===== config.mk =====
export PLATFORM = ihp-sg13g2
export DESIGN_NAME = if_prefetch_stage_flat
export DESIGN_NICKNAME = d
export VERILOG_FILES = /design/src/rtl/if_prefetch_stage_if.sv /design/src/rtl/if_prefetch_stage.sv /design/src/flat_wrapper.sv
export SDC_FILE = /design/constraint.sdc
export NUM_CORES = 1
export LEC_CHECK = 0
export ABC_AREA = 1
export BUFFER_PORTS_ARGS = -buffer_cell sg13g2_buf_2
export CELL_PAD_IN_SITES_DETAIL_PLACEMENT = 1
export CELL_PAD_IN_SITES_GLOBAL_PLACEMENT = 2
export CORE_MARGIN = 35
export CORE_UTILIZATION = 42
export CTS_BUF_LIST = sg13g2_buf_8
export DETAILED_ROUTE_END_ITERATION = 16
export GPL_TIMING_DRIVEN = 0
export PLACE_DENSITY = 0.84
export SLEW_MARGIN = 20
export SYNTH_ARGS = -nofsm -noshare
export SYNTH_HDL_FRONTEND = slang
export SYNTH_SLANG_ARGS = --single-unit

===== constraint.sdc =====
create_clock -name clk -period 15.6 [get_ports clk]
set_clock_uncertainty 0.1 [all_clocks]
set_input_delay 3.12 -clock clk [delete_from_list [all_inputs] [get_ports clk]]
set_output_delay 3.12 -clock clk [all_outputs]
set_load 0.01 [all_outputs]

===== src/rtl/if_prefetch_stage_if.sv =====
// if_prefetch_stage_if
//   Groups the fetch-stage bus signals: the instruction-memory request/response
//   pair and the decode-side valid/ready output.
//   Ports (signals):
//     imem_req, imem_addr  : fetch request and address (stage -> memory)
//     imem_rdata           : instruction, valid the cycle after imem_req
//     out_valid, out_ready : decode handshake
//     out_instr, out_pc, out_npc : head-of-queue instruction, PC, PC + step
//   Modports: master = fetch stage, slave = memory/decode environment.
interface if_prefetch_stage_if #(
    parameter int ADDR_W  = 16,
    parameter int INSTR_W = 16
);
    logic               imem_req;
    logic [ADDR_W-1:0]  imem_addr;
    logic [INSTR_W-1:0] imem_rdata;
    logic               out_valid;
    logic               out_ready;
    logic [INSTR_W-1:0] out_instr;
    logic [ADDR_W-1:0]  out_pc;
    logic [ADDR_W-1:0]  out_npc;

    modport master (
        output imem_req, imem_addr, out_valid, out_instr, out_pc, out_npc,
        input  imem_rdata, out_ready
    );

    modport slave (
        input  imem_req, imem_addr, out_valid, out_instr, out_pc, out_npc,
        output imem_rdata, out_ready
    );
endinterface


===== src/rtl/if_prefetch_stage.sv =====
// if_prefetch_stage
//   Instruction fetch stage with a prefetch queue. Issues sequential fetches to
//   a synchronous instruction memory (1-cycle read latency), buffers each
//   returned instruction with its PC and NPC, and presents the queue head to
//   decode. Any non-sequential pc_src flushes the queue and drops the
//   in-flight response.
//   Ports:
//     clk, reset            : clock, asynchronous active-high reset
//     pc_src                : 00 seq, 01 J target, 10 I target, 11 return addr
//     j_target, i_target, ret_addr : redirect addresses
//     bus (master)          : imem request/response and decode output
//     q_count               : occupied queue entries
//   Optional (macro FETCH_PERF_CNT_EN): perf_fetches, perf_flushes,
//     perf_stall_cycles, 32-bit wrapping event counters.
module if_prefetch_stage #(
    parameter int ADDR_W   = 16,
    parameter int INSTR_W  = 16,
    parameter int PC_STEP  = 2,
    parameter int QDEPTH   = 4,
    parameter int RESET_PC = 0
) (
    input  logic                      clk,
    input  logic                      reset,
    input  logic [1:0]                pc_src,
    input  logic [ADDR_W-1:0]         j_target,
    input  logic [ADDR_W-1:0]         i_target,
    input  logic [ADDR_W-1:0]         ret_addr,
    if_prefetch_stage_if.master       bus,
    output logic [$clog2(QDEPTH):0]   q_count
`ifdef FETCH_PERF_CNT_EN
    ,
    output logic [31:0]               perf_fetches,
    output logic [31:0]               perf_flushes,
    output logic [31:0]               perf_stall_cycles
`endif
);
    localparam int PTR_W = $clog2(QDEPTH);
    localparam int CNT_W = PTR_W + 1;
    localparam logic [ADDR_W-1:0] STEP_V  = ADDR_W'(PC_STEP);
    localparam logic [ADDR_W-1:0] RESET_V = ADDR_W'(RESET_PC);
    localparam logic [CNT_W:0]    DEPTH_V = (CNT_W+1)'(QDEPTH);

    logic [ADDR_W-1:0]  fetch_pc;
    logic               inflight;
    logic [ADDR_W-1:0]  req_pc;
    logic [PTR_W-1:0]   rd_ptr;
    logic [PTR_W-1:0]   wr_ptr;
    logic [CNT_W-1:0]   count;

    logic [INSTR_W-1:0] q_instr [QDEPTH];
    logic [ADDR_W-1:0]  q_pc    [QDEPTH];
    logic [ADDR_W-1:0]  q_npc   [QDEPTH];

    logic               redirect;
    logic               imem_req;
    logic               out_valid;
    logic               pop;
    logic               push;
    logic [CNT_W:0]     occupancy;
    logic [PTR_W-1:0]   rd_ptr_popped;

    // Handshake: decode takes the head on any cycle where out_valid and
    // out_ready are both high; out_valid never depends on out_ready, and the
    // head fields stay stable while out_valid is high and out_ready is low.
    assign redirect  = (pc_src != 2'b00);
    assign out_valid = (count != '0);
    assign pop       = out_valid && bus.out_ready;
    assign push      = inflight && !redirect;

    // Free space counts the outstanding response but never a same-cycle pop,
    // so a push can always land without checking for room.
    assign occupancy = {1'b0, count} + (CNT_W+1)'(inflight);
    assign imem_req  = !reset && !redirect && (occupancy < DEPTH_V);

    assign rd_ptr_popped = rd_ptr + PTR_W'(pop);

    assign bus.imem_req  = imem_req;
    assign bus.imem_addr = fetch_pc;
    assign bus.out_valid = out_valid;
    assign bus.out_instr = q_instr[rd_ptr];
    assign bus.out_pc    = q_pc[rd_ptr];
    assign bus.out_npc   = q_npc[rd_ptr];
    assign q_count       = count;

    always_ff @(posedge clk or posedge reset) begin
        if (reset) begin
            fetch_pc <= RESET_V;
            inflight <= 1'b0;
            req_pc   <= '0;
            rd_ptr   <= '0;
            wr_ptr   <= '0;
            count    <= '0;
            for (int i = 0; i < QDEPTH; i++) begin
                q_instr[i] <= '0;
                q_pc[i]    <= '0;
                q_npc[i]   <= '0;
            end
        end else begin
            // A redirect forces imem_req low, so inflight clears and the
            // response arriving this edge is dropped via push=0.
            inflight <= imem_req;
            if (imem_req) begin
                req_pc <= fetch_pc;
            end

            case (pc_src)
                2'b01:   fetch_pc <= j_target;
                2'b10:   fetch_pc <= i_target;
                2'b11:   fetch_pc <= ret_addr;
                default: if (imem_req) fetch_pc <= fetch_pc + STEP_V;
            endcase

            if (redirect) begin
                // Honour a same-cycle pop, then discard everything behind it.
                rd_ptr <= rd_ptr_popped;
                wr_ptr <= rd_ptr_popped;
                count  <= '0;
            end else begin
                if (push) begin
                    q_instr[wr_ptr] <= bus.imem_rdata;
                    q_pc[wr_ptr]    <= req_pc;
                    q_npc[wr_ptr]   <= req_pc + STEP_V;
                    wr_ptr          <= wr_ptr + PTR_W'(1);
                end
                rd_ptr <= rd_ptr_popped;
                case ({push, pop})
                    2'b10:   count <= count + CNT_W'(1);
                    2'b01:   count <= count - CNT_W'(1);
                    default: count <= count;
                endcase
            end
        end
    end

`ifdef FETCH_PERF_CNT_EN
    always_ff @(posedge clk or posedge reset) begin
        if (reset) begin
            perf_fetches      <= '0;
            perf_flushes      <= '0;
            perf_stall_cycles <= '0;
        end else begin
            if (imem_req) perf_fetches <= perf_fetches + 32'd1;
            if (redirect) perf_flushes <= perf_flushes + 32'd1;
            if (out_valid && !bus.out_ready) perf_stall_cycles <= perf_stall_cycles + 32'd1;
        end
    end
`endif

endmodule


===== src/flat_wrapper.sv =====
// flat-port wrapper written by rule: the top's interface ports become plain ports
module if_prefetch_stage_flat 
#(
    parameter int ADDR_W   = 16,
    parameter int INSTR_W  = 16,
    parameter int PC_STEP  = 2,
    parameter int QDEPTH   = 4,
    parameter int RESET_PC = 0
)
  (clk, reset, pc_src, j_target, i_target, ret_addr, q_count, bus_imem_req, bus_imem_addr, bus_out_valid, bus_out_instr, bus_out_pc, bus_out_npc, bus_imem_rdata, bus_out_ready);
  if_prefetch_stage_if #(.ADDR_W(ADDR_W), .INSTR_W(INSTR_W)) bus_i ();
  input  logic clk;
  input  logic reset;
  input  logic [1:0] pc_src;
  input  logic [ADDR_W-1:0] j_target;
  input  logic [ADDR_W-1:0] i_target;
  input  logic [ADDR_W-1:0] ret_addr;
  output logic [$clog2(QDEPTH):0] q_count;
  output wire logic [$bits(bus_i.imem_req)-1:0] bus_imem_req;
  output wire logic [$bits(bus_i.imem_addr)-1:0] bus_imem_addr;
  output wire logic [$bits(bus_i.out_valid)-1:0] bus_out_valid;
  output wire logic [$bits(bus_i.out_instr)-1:0] bus_out_instr;
  output wire logic [$bits(bus_i.out_pc)-1:0] bus_out_pc;
  output wire logic [$bits(bus_i.out_npc)-1:0] bus_out_npc;
  input wire logic [$bits(bus_i.imem_rdata)-1:0] bus_imem_rdata;
  input wire logic [$bits(bus_i.out_ready)-1:0] bus_out_ready;
  assign bus_imem_req = bus_i.imem_req;
  assign bus_imem_addr = bus_i.imem_addr;
  assign bus_out_valid = bus_i.out_valid;
  assign bus_out_instr = bus_i.out_instr;
  assign bus_out_pc = bus_i.out_pc;
  assign bus_out_npc = bus_i.out_npc;
  assign bus_i.imem_rdata = bus_imem_rdata;
  assign bus_i.out_ready = bus_out_ready;
  if_prefetch_stage #(.ADDR_W(ADDR_W), .INSTR_W(INSTR_W), .PC_STEP(PC_STEP), .QDEPTH(QDEPTH), .RESET_PC(RESET_PC)) u_core (.clk(clk), .reset(reset), .pc_src(pc_src), .j_target(j_target), .i_target(i_target), .ret_addr(ret_addr), .bus(bus_i), .q_count(q_count));
endmodule

==> metrics.txt, run 1 <==
syn_area_per_cell 16.1 µm²; CTS tree built; via count 9851; post-route setup TNS 0 ns; crit path launch pc_src[0]; worst skew pair latency 0.28 ns; RSZ-0062 raised after global routing false; Ys Warns 1; Final Hold Vio Count 0; TritonRoute pass-1 iters 5; GPL Wtd Cong 0.555; Final nets 1572; post-DR wirelength/cell 38.4 µm; CP arrival 4.41 ns; Hold WS 0.191 ns; cell accounting for the most synthesized area dfrbpq_1; layout filler cell count 3118; die height 285 µm; maximum clock rate 131 MHz; Crit Path Max Fanout 8; DRT Wirelength between 50 and 60 mm; Peak VDD IR around 1.5 mV; max-fanout violation count 0; Final WS setup 7.97 ns; Final setup viols 0; clock root buffer master buf_8; Final Cycle Share 0.489; clock buffer count from CTS 38; IO Port Bufs 137; initial antenna violation count 0; Hold Crit Start u_core.q_instr[34]$_DFFE_PP0P_; fin. max-slew vios 0; max-cap viol count 0; CTS sink count 228; top cells by area, synth dfrbpq_1 (57%), a21oi_1 (11%), nand2_1 (6.7%); Yosys reg bits roughly 230; Worst-Margin Slew ~0.34 ns; PwrDens ~94 nW/µm²; Reg clk slew, reported paths 0.03 ns; leakage between 1 and 1.5 µW; FP Rows 56; status finished clean; Synth Instances between 1000 and 1500; DRC 0; H-tree levels 3; post-synthesis sequential area ratio 0.574; GRT Total Usage 0.0917; hold crit path type register to register; Syn Nets 1276; die width ~290 µm; placed cell count 1463; first-pass GRT wire length ~84 mm; Congestion Overflow GR 0; vias in the first global route 10500; # IOs 138; P&R area growth vs syn 15.8%; die area 81400 µm²; hold_buf cts 0; Final Critical Period 7.63 ns; Setup crit end kind output port; Unique masters post-synth 27; ANT cells 0; RR Startpoint u_core.req_pc[1]$_DFFE_PP0P_; largest net degree at the start of global routing 9; DP Worst Slack between 7 and 8 ns; vias per cell 6.55; post-cts gate resize count 0; post-synthesis cell area 19500 µm²; Setup CP Type input port to output port; Req. time, crit path 12.38 ns; Placed Area 21600 µm²; Setup Buffers After CTS 0; crit start category input port; Post-Layout Inst Area 22500 µm²; top-area cell type share of the netlist area 0.574; Taps Inserted 0; initial DRC count 610; Detailed Place HPWL ~46 mm; clk buf depth 3; Final ANT Viol Nets 0; Core Box Area 45500 µm²; Starting Density 0.428; layout cell share with drive strength beyond 1 0.142; max_slew headroom 0.865; Post-Layout Cell Count 1505
==> flip-flops by register name, indices dropped and copies added, names as in the netlist <==
signal / count
u_core.rd_ptr: 2
u_core.inflight: 1
u_core.q_pc: 60
u_core.wr_ptr: 2
u_core.q_npc: 64
u_core.bus.imem_addr: 16
u_core.q_count: 3
u_core.req_pc: 16
u_core.q_instr: 64
==> final timing paths <==
path                                                  end  slack [ns]  depth (start not counted)
max                                          bus_imem_req        7.97                          9
min                        u_core.q_instr[34]$_DFFE_PP0P_        0.19                          2
max reg2reg                  u_core.q_npc[31]$_DFFE_PP0P_       13.58                         15
min reg2reg                u_core.q_instr[34]$_DFFE_PP0P_        0.19                          2
max in group asynchronous    u_core.q_npc[35]$_DFFE_PP0P_       11.27                          7
min in group asynchronous     u_core.q_pc[35]$_DFFE_PP0P_        3.33                          4
==> report_power, final <==
group	internal (µW)	switching, µW
Sequential	1120	81.2
Combinational	212	374
Clock	194	152
==> layout by cell type, fill, tap and decap left out, types with 2 or more instances in the layout <==
| cell | n |
|---|---|
| nand2_2 | 6 |
| buf_2 | 152 |
| nor3_2 | 3 |
| nand3_1 | 18 |
| inv_2 | 4 |
| nor2b_1 | 32 |
| a21o_1 | 7 |
| nor3_1 | 2 |
| mux2_1 | 8 |
| nor4_1 | 10 |
| a21oi_1 | 244 |
| a221oi_1 | 4 |
| nand2b_1 | 5 |
| nand4_1 | 3 |
| a22oi_1 | 62 |
| nor2_2 | 5 |
| nand2_1 | 179 |
| buf_8 | 41 |
| dfrbpq_1 | 228 |
| inv_1 | 71 |
| o21ai_1 | 56 |
| xnor2_1 | 13 |
| nor2_1 | 158 |
| buf_1 | 189 |
==> per-layer routing <==
layer / GRT usage / vias to the layer above / wire, µm
Metal5: 0 / - / 78
Metal4: 0.00303 / 8 / 1810
Metal3: 0.154 / 204 / 27000
Metal2: 0.215 / 4812 / 28800
Metal1: - / 4827 / -
==> synth_stat cells, drive strengths merged <==
cell	instances
dfrbpq	228
xor2	1
nand3b	1
xnor2	13
and3	1
a21o	7
nor2b	32
inv	75
mux2	8
a22oi	62
o21ai	56
nor4	10
a21oi	244
nand2b	5
nand4	3
nand2	185
buf	86
nor3	5
nor2	163
nand3	18
a221oi	4
==> through the flow <==
| step | total power [µW] | util |
|---|---|---|
| 2_1_floorplan | 1510 | - |
| 3_3_place_gp | 1760 | 0.455 |
| 3_5_place_dp | 1800 | 0.474 |
| 4_1_cts | 2140 | 0.495 |
| 5_1_grt | 2240 | 0.495 |
| 6_report | 2130 | 0.495 |
==> worst max-delay path, cell delays in order <==
cell and delay (ns):
buf_2 0.07, nor2_1 0.06, buf_2 0.13, inv_1 0.12, buf_1 0.20, nor4_1 0.16
buf_1 0.21, buf_1 0.20, buf_2 0.13
==> area by class of cell <==
type                       count  area [µm²]  area share
sequential                   228       11200       0.495
multi-input combinational    818        7190       0.319
timing repair buffer         256        2110      0.0934
clock buffer                  41         967      0.0429
buffer                        86         689      0.0306
inverter                      75         415      0.0184
clock inverter                 1        10.9    0.000483
==> cell families after synthesis <==
logic type / after synthesis / synth area share
buffers and inverters: 161 / 0.0568
AO/OA/AOI/OAI: 373 / 0.182
flip-flops: 228 / 0.574
AND/OR/NAND/NOR: 423 / 0.169
XOR/XNOR: 14 / 0.0104
multiplexers: 8 / 0.00746
Power figures use the tool's default switching activity.
==> run 2, diff against run 1 <==
CORE_UTILIZATION = 39   (was 42)
PLACE_DENSITY = 0.79   (was 0.84)
clock period = 7.95 ns   (was 15.6 ns; I/O delays follow)
==> metrics.txt, run 2 (same netlist as run 1, synthesis figures left out) <==
Setup CP Type input port to output port; P&R area growth vs syn 15.8%; Starting Density 0.398; hold crit path type register to register; Final setup viols 0; IO Port Bufs about 140; FP Rows 58; H-tree levels 3; PwrDens 186 nW/µm²; CP arrival 2.88 ns; Detailed Place HPWL 46.2 mm; Final ANT Viol Nets 0; GPL Wtd Cong roughly 0.56; max-cap viol count 0; Congestion Overflow GR 0; Core Box Area 48900 µm²; initial DRC count 450; initial antenna violation count 0; Final Hold Vio Count 0; crit start category input port; post-cts gate resize count 0; CTS tree built; RSZ-0062 raised after global routing false; Final nets 1572; DRC 0; vias in the first global route 10600; worst skew pair latency 0.28 ns; r2r setup slk 5.89 ns; post-DR wirelength/cell about 39 µm; clk buf depth 3; post-route setup TNS 0 ns; clock root buffer master buf_8; vias per cell 6.48; maximum clock rate between 200 and 250 MHz; leakage about 1.6 µW; fin util 0.461; most frequent cells in the layout a21oi_1 (244), dfrbpq_1 (228), buf_1 (189), nand2_1 (179), nor2_1 (158); die height slightly below 300 µm; max_slew headroom 0.861; Reg clk slew, reported paths 0.03 ns; die width between 200 and 300 µm; first-pass GRT wire length 84.4 mm; # IOs between 100 and 150; GRT Total Usage 0.0878; most common cell after layout, fill and taps aside a21oi_1; fin. max-slew vios 0; Req. time, crit path 6.26 ns; layout filler cell count between 3000 and 4000; Crit Path Max Fanout 8; Setup crit end kind output port; status finished clean; Final Cycle Share 0.575; clock buffer count from CTS 38; Top Registers u_core.q_instr: 64 flops, u_core.q_npc: 64 flops, u_core.q_pc: 60 flops; Worst-Margin Slew between 0.3 and 0.4 ns; TritonRoute pass-1 iters 4; reg-to-reg endpoint u_core.q_npc[14]$_DFFE_PP0P_; DRT Wirelength 58.2 mm; Setup Buffers After CTS 0; layout cell share with drive strength beyond 1 0.142; crit path capture bus_imem_req; hold_buf cts 0; Final Critical Period 4.57 ns; largest net degree at the start of global routing 9; Taps Inserted 0; CTS sink count ~230; die area 86100 µm²; ANT cells 0; Peak VDD IR 2.20 mV; via count 9747; reg2reg path depth 10; RR Startpoint u_core.inflight$_DFF_PP0_; max-fanout violation count 0; crit path launch pc_src[0]
run 2: cell counts in the layout (fill, tap and decap cells not counted):
No cell type changed its count.
run 2: power by group:
part | total [µW] | internal [µW] | switching (µW)
clock | 692 | 382 | 309
sequential | 2350 | 2190 | 161
combinational | 1140 | 416 | 728
run 2: layout make-up:
class,count,area [µm²],share of cell area
buffer,86,689,0.0306
multi-input combinational,818,7190,0.319
sequential,228,11200,0.495
timing repair buffer,256,2110,0.0934
clock buffer,41,967,0.0429
clock inverter,1,10.9,0.000483
inverter,75,415,0.0184
run 2: critical path, stage by stage:
cell	delay, ns
buf_2	0.07
nor2_1	0.06
buf_2	0.14
inv_1	0.11
buf_1	0.20
nor4_1	0.16
buf_1	0.21
buf_1	0.20
buf_2	0.14
run 2: metal layers:
| layer | vias to the layer above | track usage | wire length [µm] |
|---|---|---|---|
| Metal1 | 4830 | - | - |
| Metal2 | 4748 | 0.205 | 28900 |
| Metal3 | 169 | 0.149 | 27700 |
| Metal4 | 0 | 0.00227 | 1550 |
| Metal5 | - | 0 | 0 |
run 2: worst min-delay path by stage:
| stage | cells past startpoint | from | to | slack [ns] |
|---|---|---|---|---|
| floorplan | 2 | u_core.q_pc[17]$_DFFE_PP0P_ | u_core.q_pc[17]$_DFFE_PP0P_ | 0.17 |
| global placement | 2 | u_core.q_pc[17]$_DFFE_PP0P_ | u_core.q_pc[17]$_DFFE_PP0P_ | 0.18 |
| detailed placement | 2 | u_core.q_instr[46]$_DFFE_PP0P_ | u_core.q_instr[46]$_DFFE_PP0P_ | 0.18 |
| CTS | 2 | u_core.q_instr[37]$_DFFE_PP0P_ | u_core.q_instr[37]$_DFFE_PP0P_ | 0.19 |
| global route | 2 | u_core.q_instr[37]$_DFFE_PP0P_ | u_core.q_instr[37]$_DFFE_PP0P_ | 0.21 |
| finish | 2 | u_core.q_instr[37]$_DFFE_PP0P_ | u_core.q_instr[37]$_DFFE_PP0P_ | 0.19 |
run 2: metrics by stage:
stage	total power, µW	setup WS, ns	instances	hold slack (ns)	area [µm²]
2_1_floorplan	2960	2.19	1207	0.167	19500
3_3_place_gp	3460	0.441	1344	0.177	20700
3_5_place_dp	3520	3.36	1463	0.182	21600
4_1_cts	4200	3.36	1505	0.192	22500
5_1_grt	4400	3.24	1505	0.205	22500
6_report	4180	3.38	1505	0.190	22500
==> run 3, diff against run 2 <==
clock period = 4.3 ns   (was 7.95 ns; I/O delays follow)
==> metrics.txt, run 3 (same netlist as run 1, synthesis figures left out) <==
clock root buffer master buf_8; CTS tree built; DRT Wirelength 58.2 mm; H-tree levels 3; status finished clean; Taps Inserted 0; most frequent CP cell buf_1; crit start category register; clock buffer count from CTS 38; Hold WS 0.191 ns; Congestion Overflow GR 0; GRT Total Usage 0.0878; Worst-Margin Slew 0.335 ns; post-route setup TNS 0 ns; initial DRC count about 480; vias in the first global route 10600; Req. time, crit path approximately 3.3 ns; post-cts gate resize count 0; Final ANT Viol Nets 0; hold_buf cts 0; Final Hold Vio Count 0; leakage 1.64 µW; most frequent cells in the layout a21oi_1 (244), dfrbpq_1 (228), buf_1 (189), nand2_1 (179), nor2_1 (158); max-fanout violation count 0; Peak VDD IR between 6 and 7 mV; Starting Density 0.398; P&R area growth vs syn 15.9%; post-DR wirelength/cell 38.7 µm; die area 86100 µm²; Detailed Place HPWL around 46 mm; hold crit path type register to register; Setup CP Type register to output port; Final Cycle Share 0.744; Setup Buffers After CTS 0; via count 9794; Top Registers u_core.q_instr: 64 flops, u_core.q_npc: 64 flops, u_core.q_pc: 60 flops; layout filler cell count 3354; max-cap viol count 0; DRC 0; worst-path cell chain buf_1, inv_1, buf_1, buf_1, buf_1, buf_1, nand2_1, a22oi_1, buf_1, buf_2; worst skew pair latency between 0.2 and 0.3 ns; clk buf depth 3; # IOs ~140; TritonRoute pass-1 iters 4; first-pass GRT wire length between 80 and 90 mm; Total Power between 7000 and 8000 µW; die width 293 µm; FP Rows a little under 60; largest net degree at the start of global routing 9; Core Box Area 48900 µm²; CP arrival 2.24 ns; initial antenna violation count 0; vias per cell ~6.5; most common cell after layout, fill and taps aside a21oi_1; Setup crit end kind output port; IO Port Bufs 137; layout cell share with drive strength beyond 1 0.142; maximum clock rate 313 MHz; RSZ-0062 raised after global routing false; Crit Path Max Fanout 8; fin. max-slew vios 0; PwrDens 343 nW/µm²; Slowest cell on crit path buf_1; Buf/Inv on CP 8; placed cell count 1463; critical path's largest stage delay about 0.34 ns; Post-Layout Cell Count 1505; ANT cells 0; CTS sink count 228; Reg clk slew, reported paths 0.03 ns; die height ~300 µm; max_slew headroom 0.866; CP top delay family buffers and inverters; Final nets ~1600; Final setup viols 0; GPL Wtd Cong approximately 0.55; Final Critical Period 3.20 ns
run 3: changes by cell type in the layout (fill, tap and decap cells not counted):
cell | before | now
inv_2 | 4 | 5
inv_1 | 71 | 70
run 3: metrics by stage:
stage	utilization	area, µm²	worst slack (ns)
finish	0.461	22600	1.10
global route	0.461	22600	0.892
CTS	0.461	22600	1.08
detailed placement	0.441	21600	0.970
global placement	0.423	20700	0.138
floorplan	-	19500	1.18
run 3: report_power, final:
group,switching [µW],internal (µW)
Sequential,299,4050
Combinational,1360,770
Clock,566,706
run 3: layer usage:
metal | global-route usage | vias up | wire, µm
Metal1 | - | 4859 | -
Metal2 | 0.208 | 4747 | 29400
Metal3 | 0.148 | 186 | 27400
Metal4 | 0.00138 | 2 | 1380
Metal5 | 0 | - | 28
run 3: worst min-delay path, stage by stage, from the launching register on:
cell      delay, ns
dfrbpq_1       0.18
nand2_1        0.04
o21ai_1        0.04
run 3: final cells by class:
cell class                      instances  area (µm²)  share of cell area
Clock inverter                          1        10.9            0.000483
Multi-Input combinational cell        818        7190               0.319
Clock buffer                           41         967              0.0429
Buffer                                 86         689              0.0306
Sequential cell                       228       11200               0.495
Timing Repair Buffer                  256        2110              0.0934
Inverter                               75         417              0.0185
run 3: path summary, 6_finish.rpt:
path / startpoint / to / slack (ns) / cells after the start
min in group asynchronous: reset / u_core.q_pc[61]$_DFFE_PP0P_ / 1.09 / 4
max in group asynchronous: reset / u_core.wr_ptr[1]$_DFFE_PP0P_ / 2.48 / 6
worst max register to register: u_core.inflight$_DFF_PP0_ / u_core.q_instr[12]$_DFFE_PP0P_ / 2.28 / 10
worst min-delay path: u_core.q_instr[44]$_DFFE_PP0P_ / u_core.q_instr[44]$_DFFE_PP0P_ / 0.19 / 2
worst min register to register: u_core.q_instr[44]$_DFFE_PP0P_ / u_core.q_instr[44]$_DFFE_PP0P_ / 0.19 / 2
worst max-delay path: u_core.rd_ptr[0]$_DFF_PP0_ / bus_out_pc[0] / 1.10 / 10
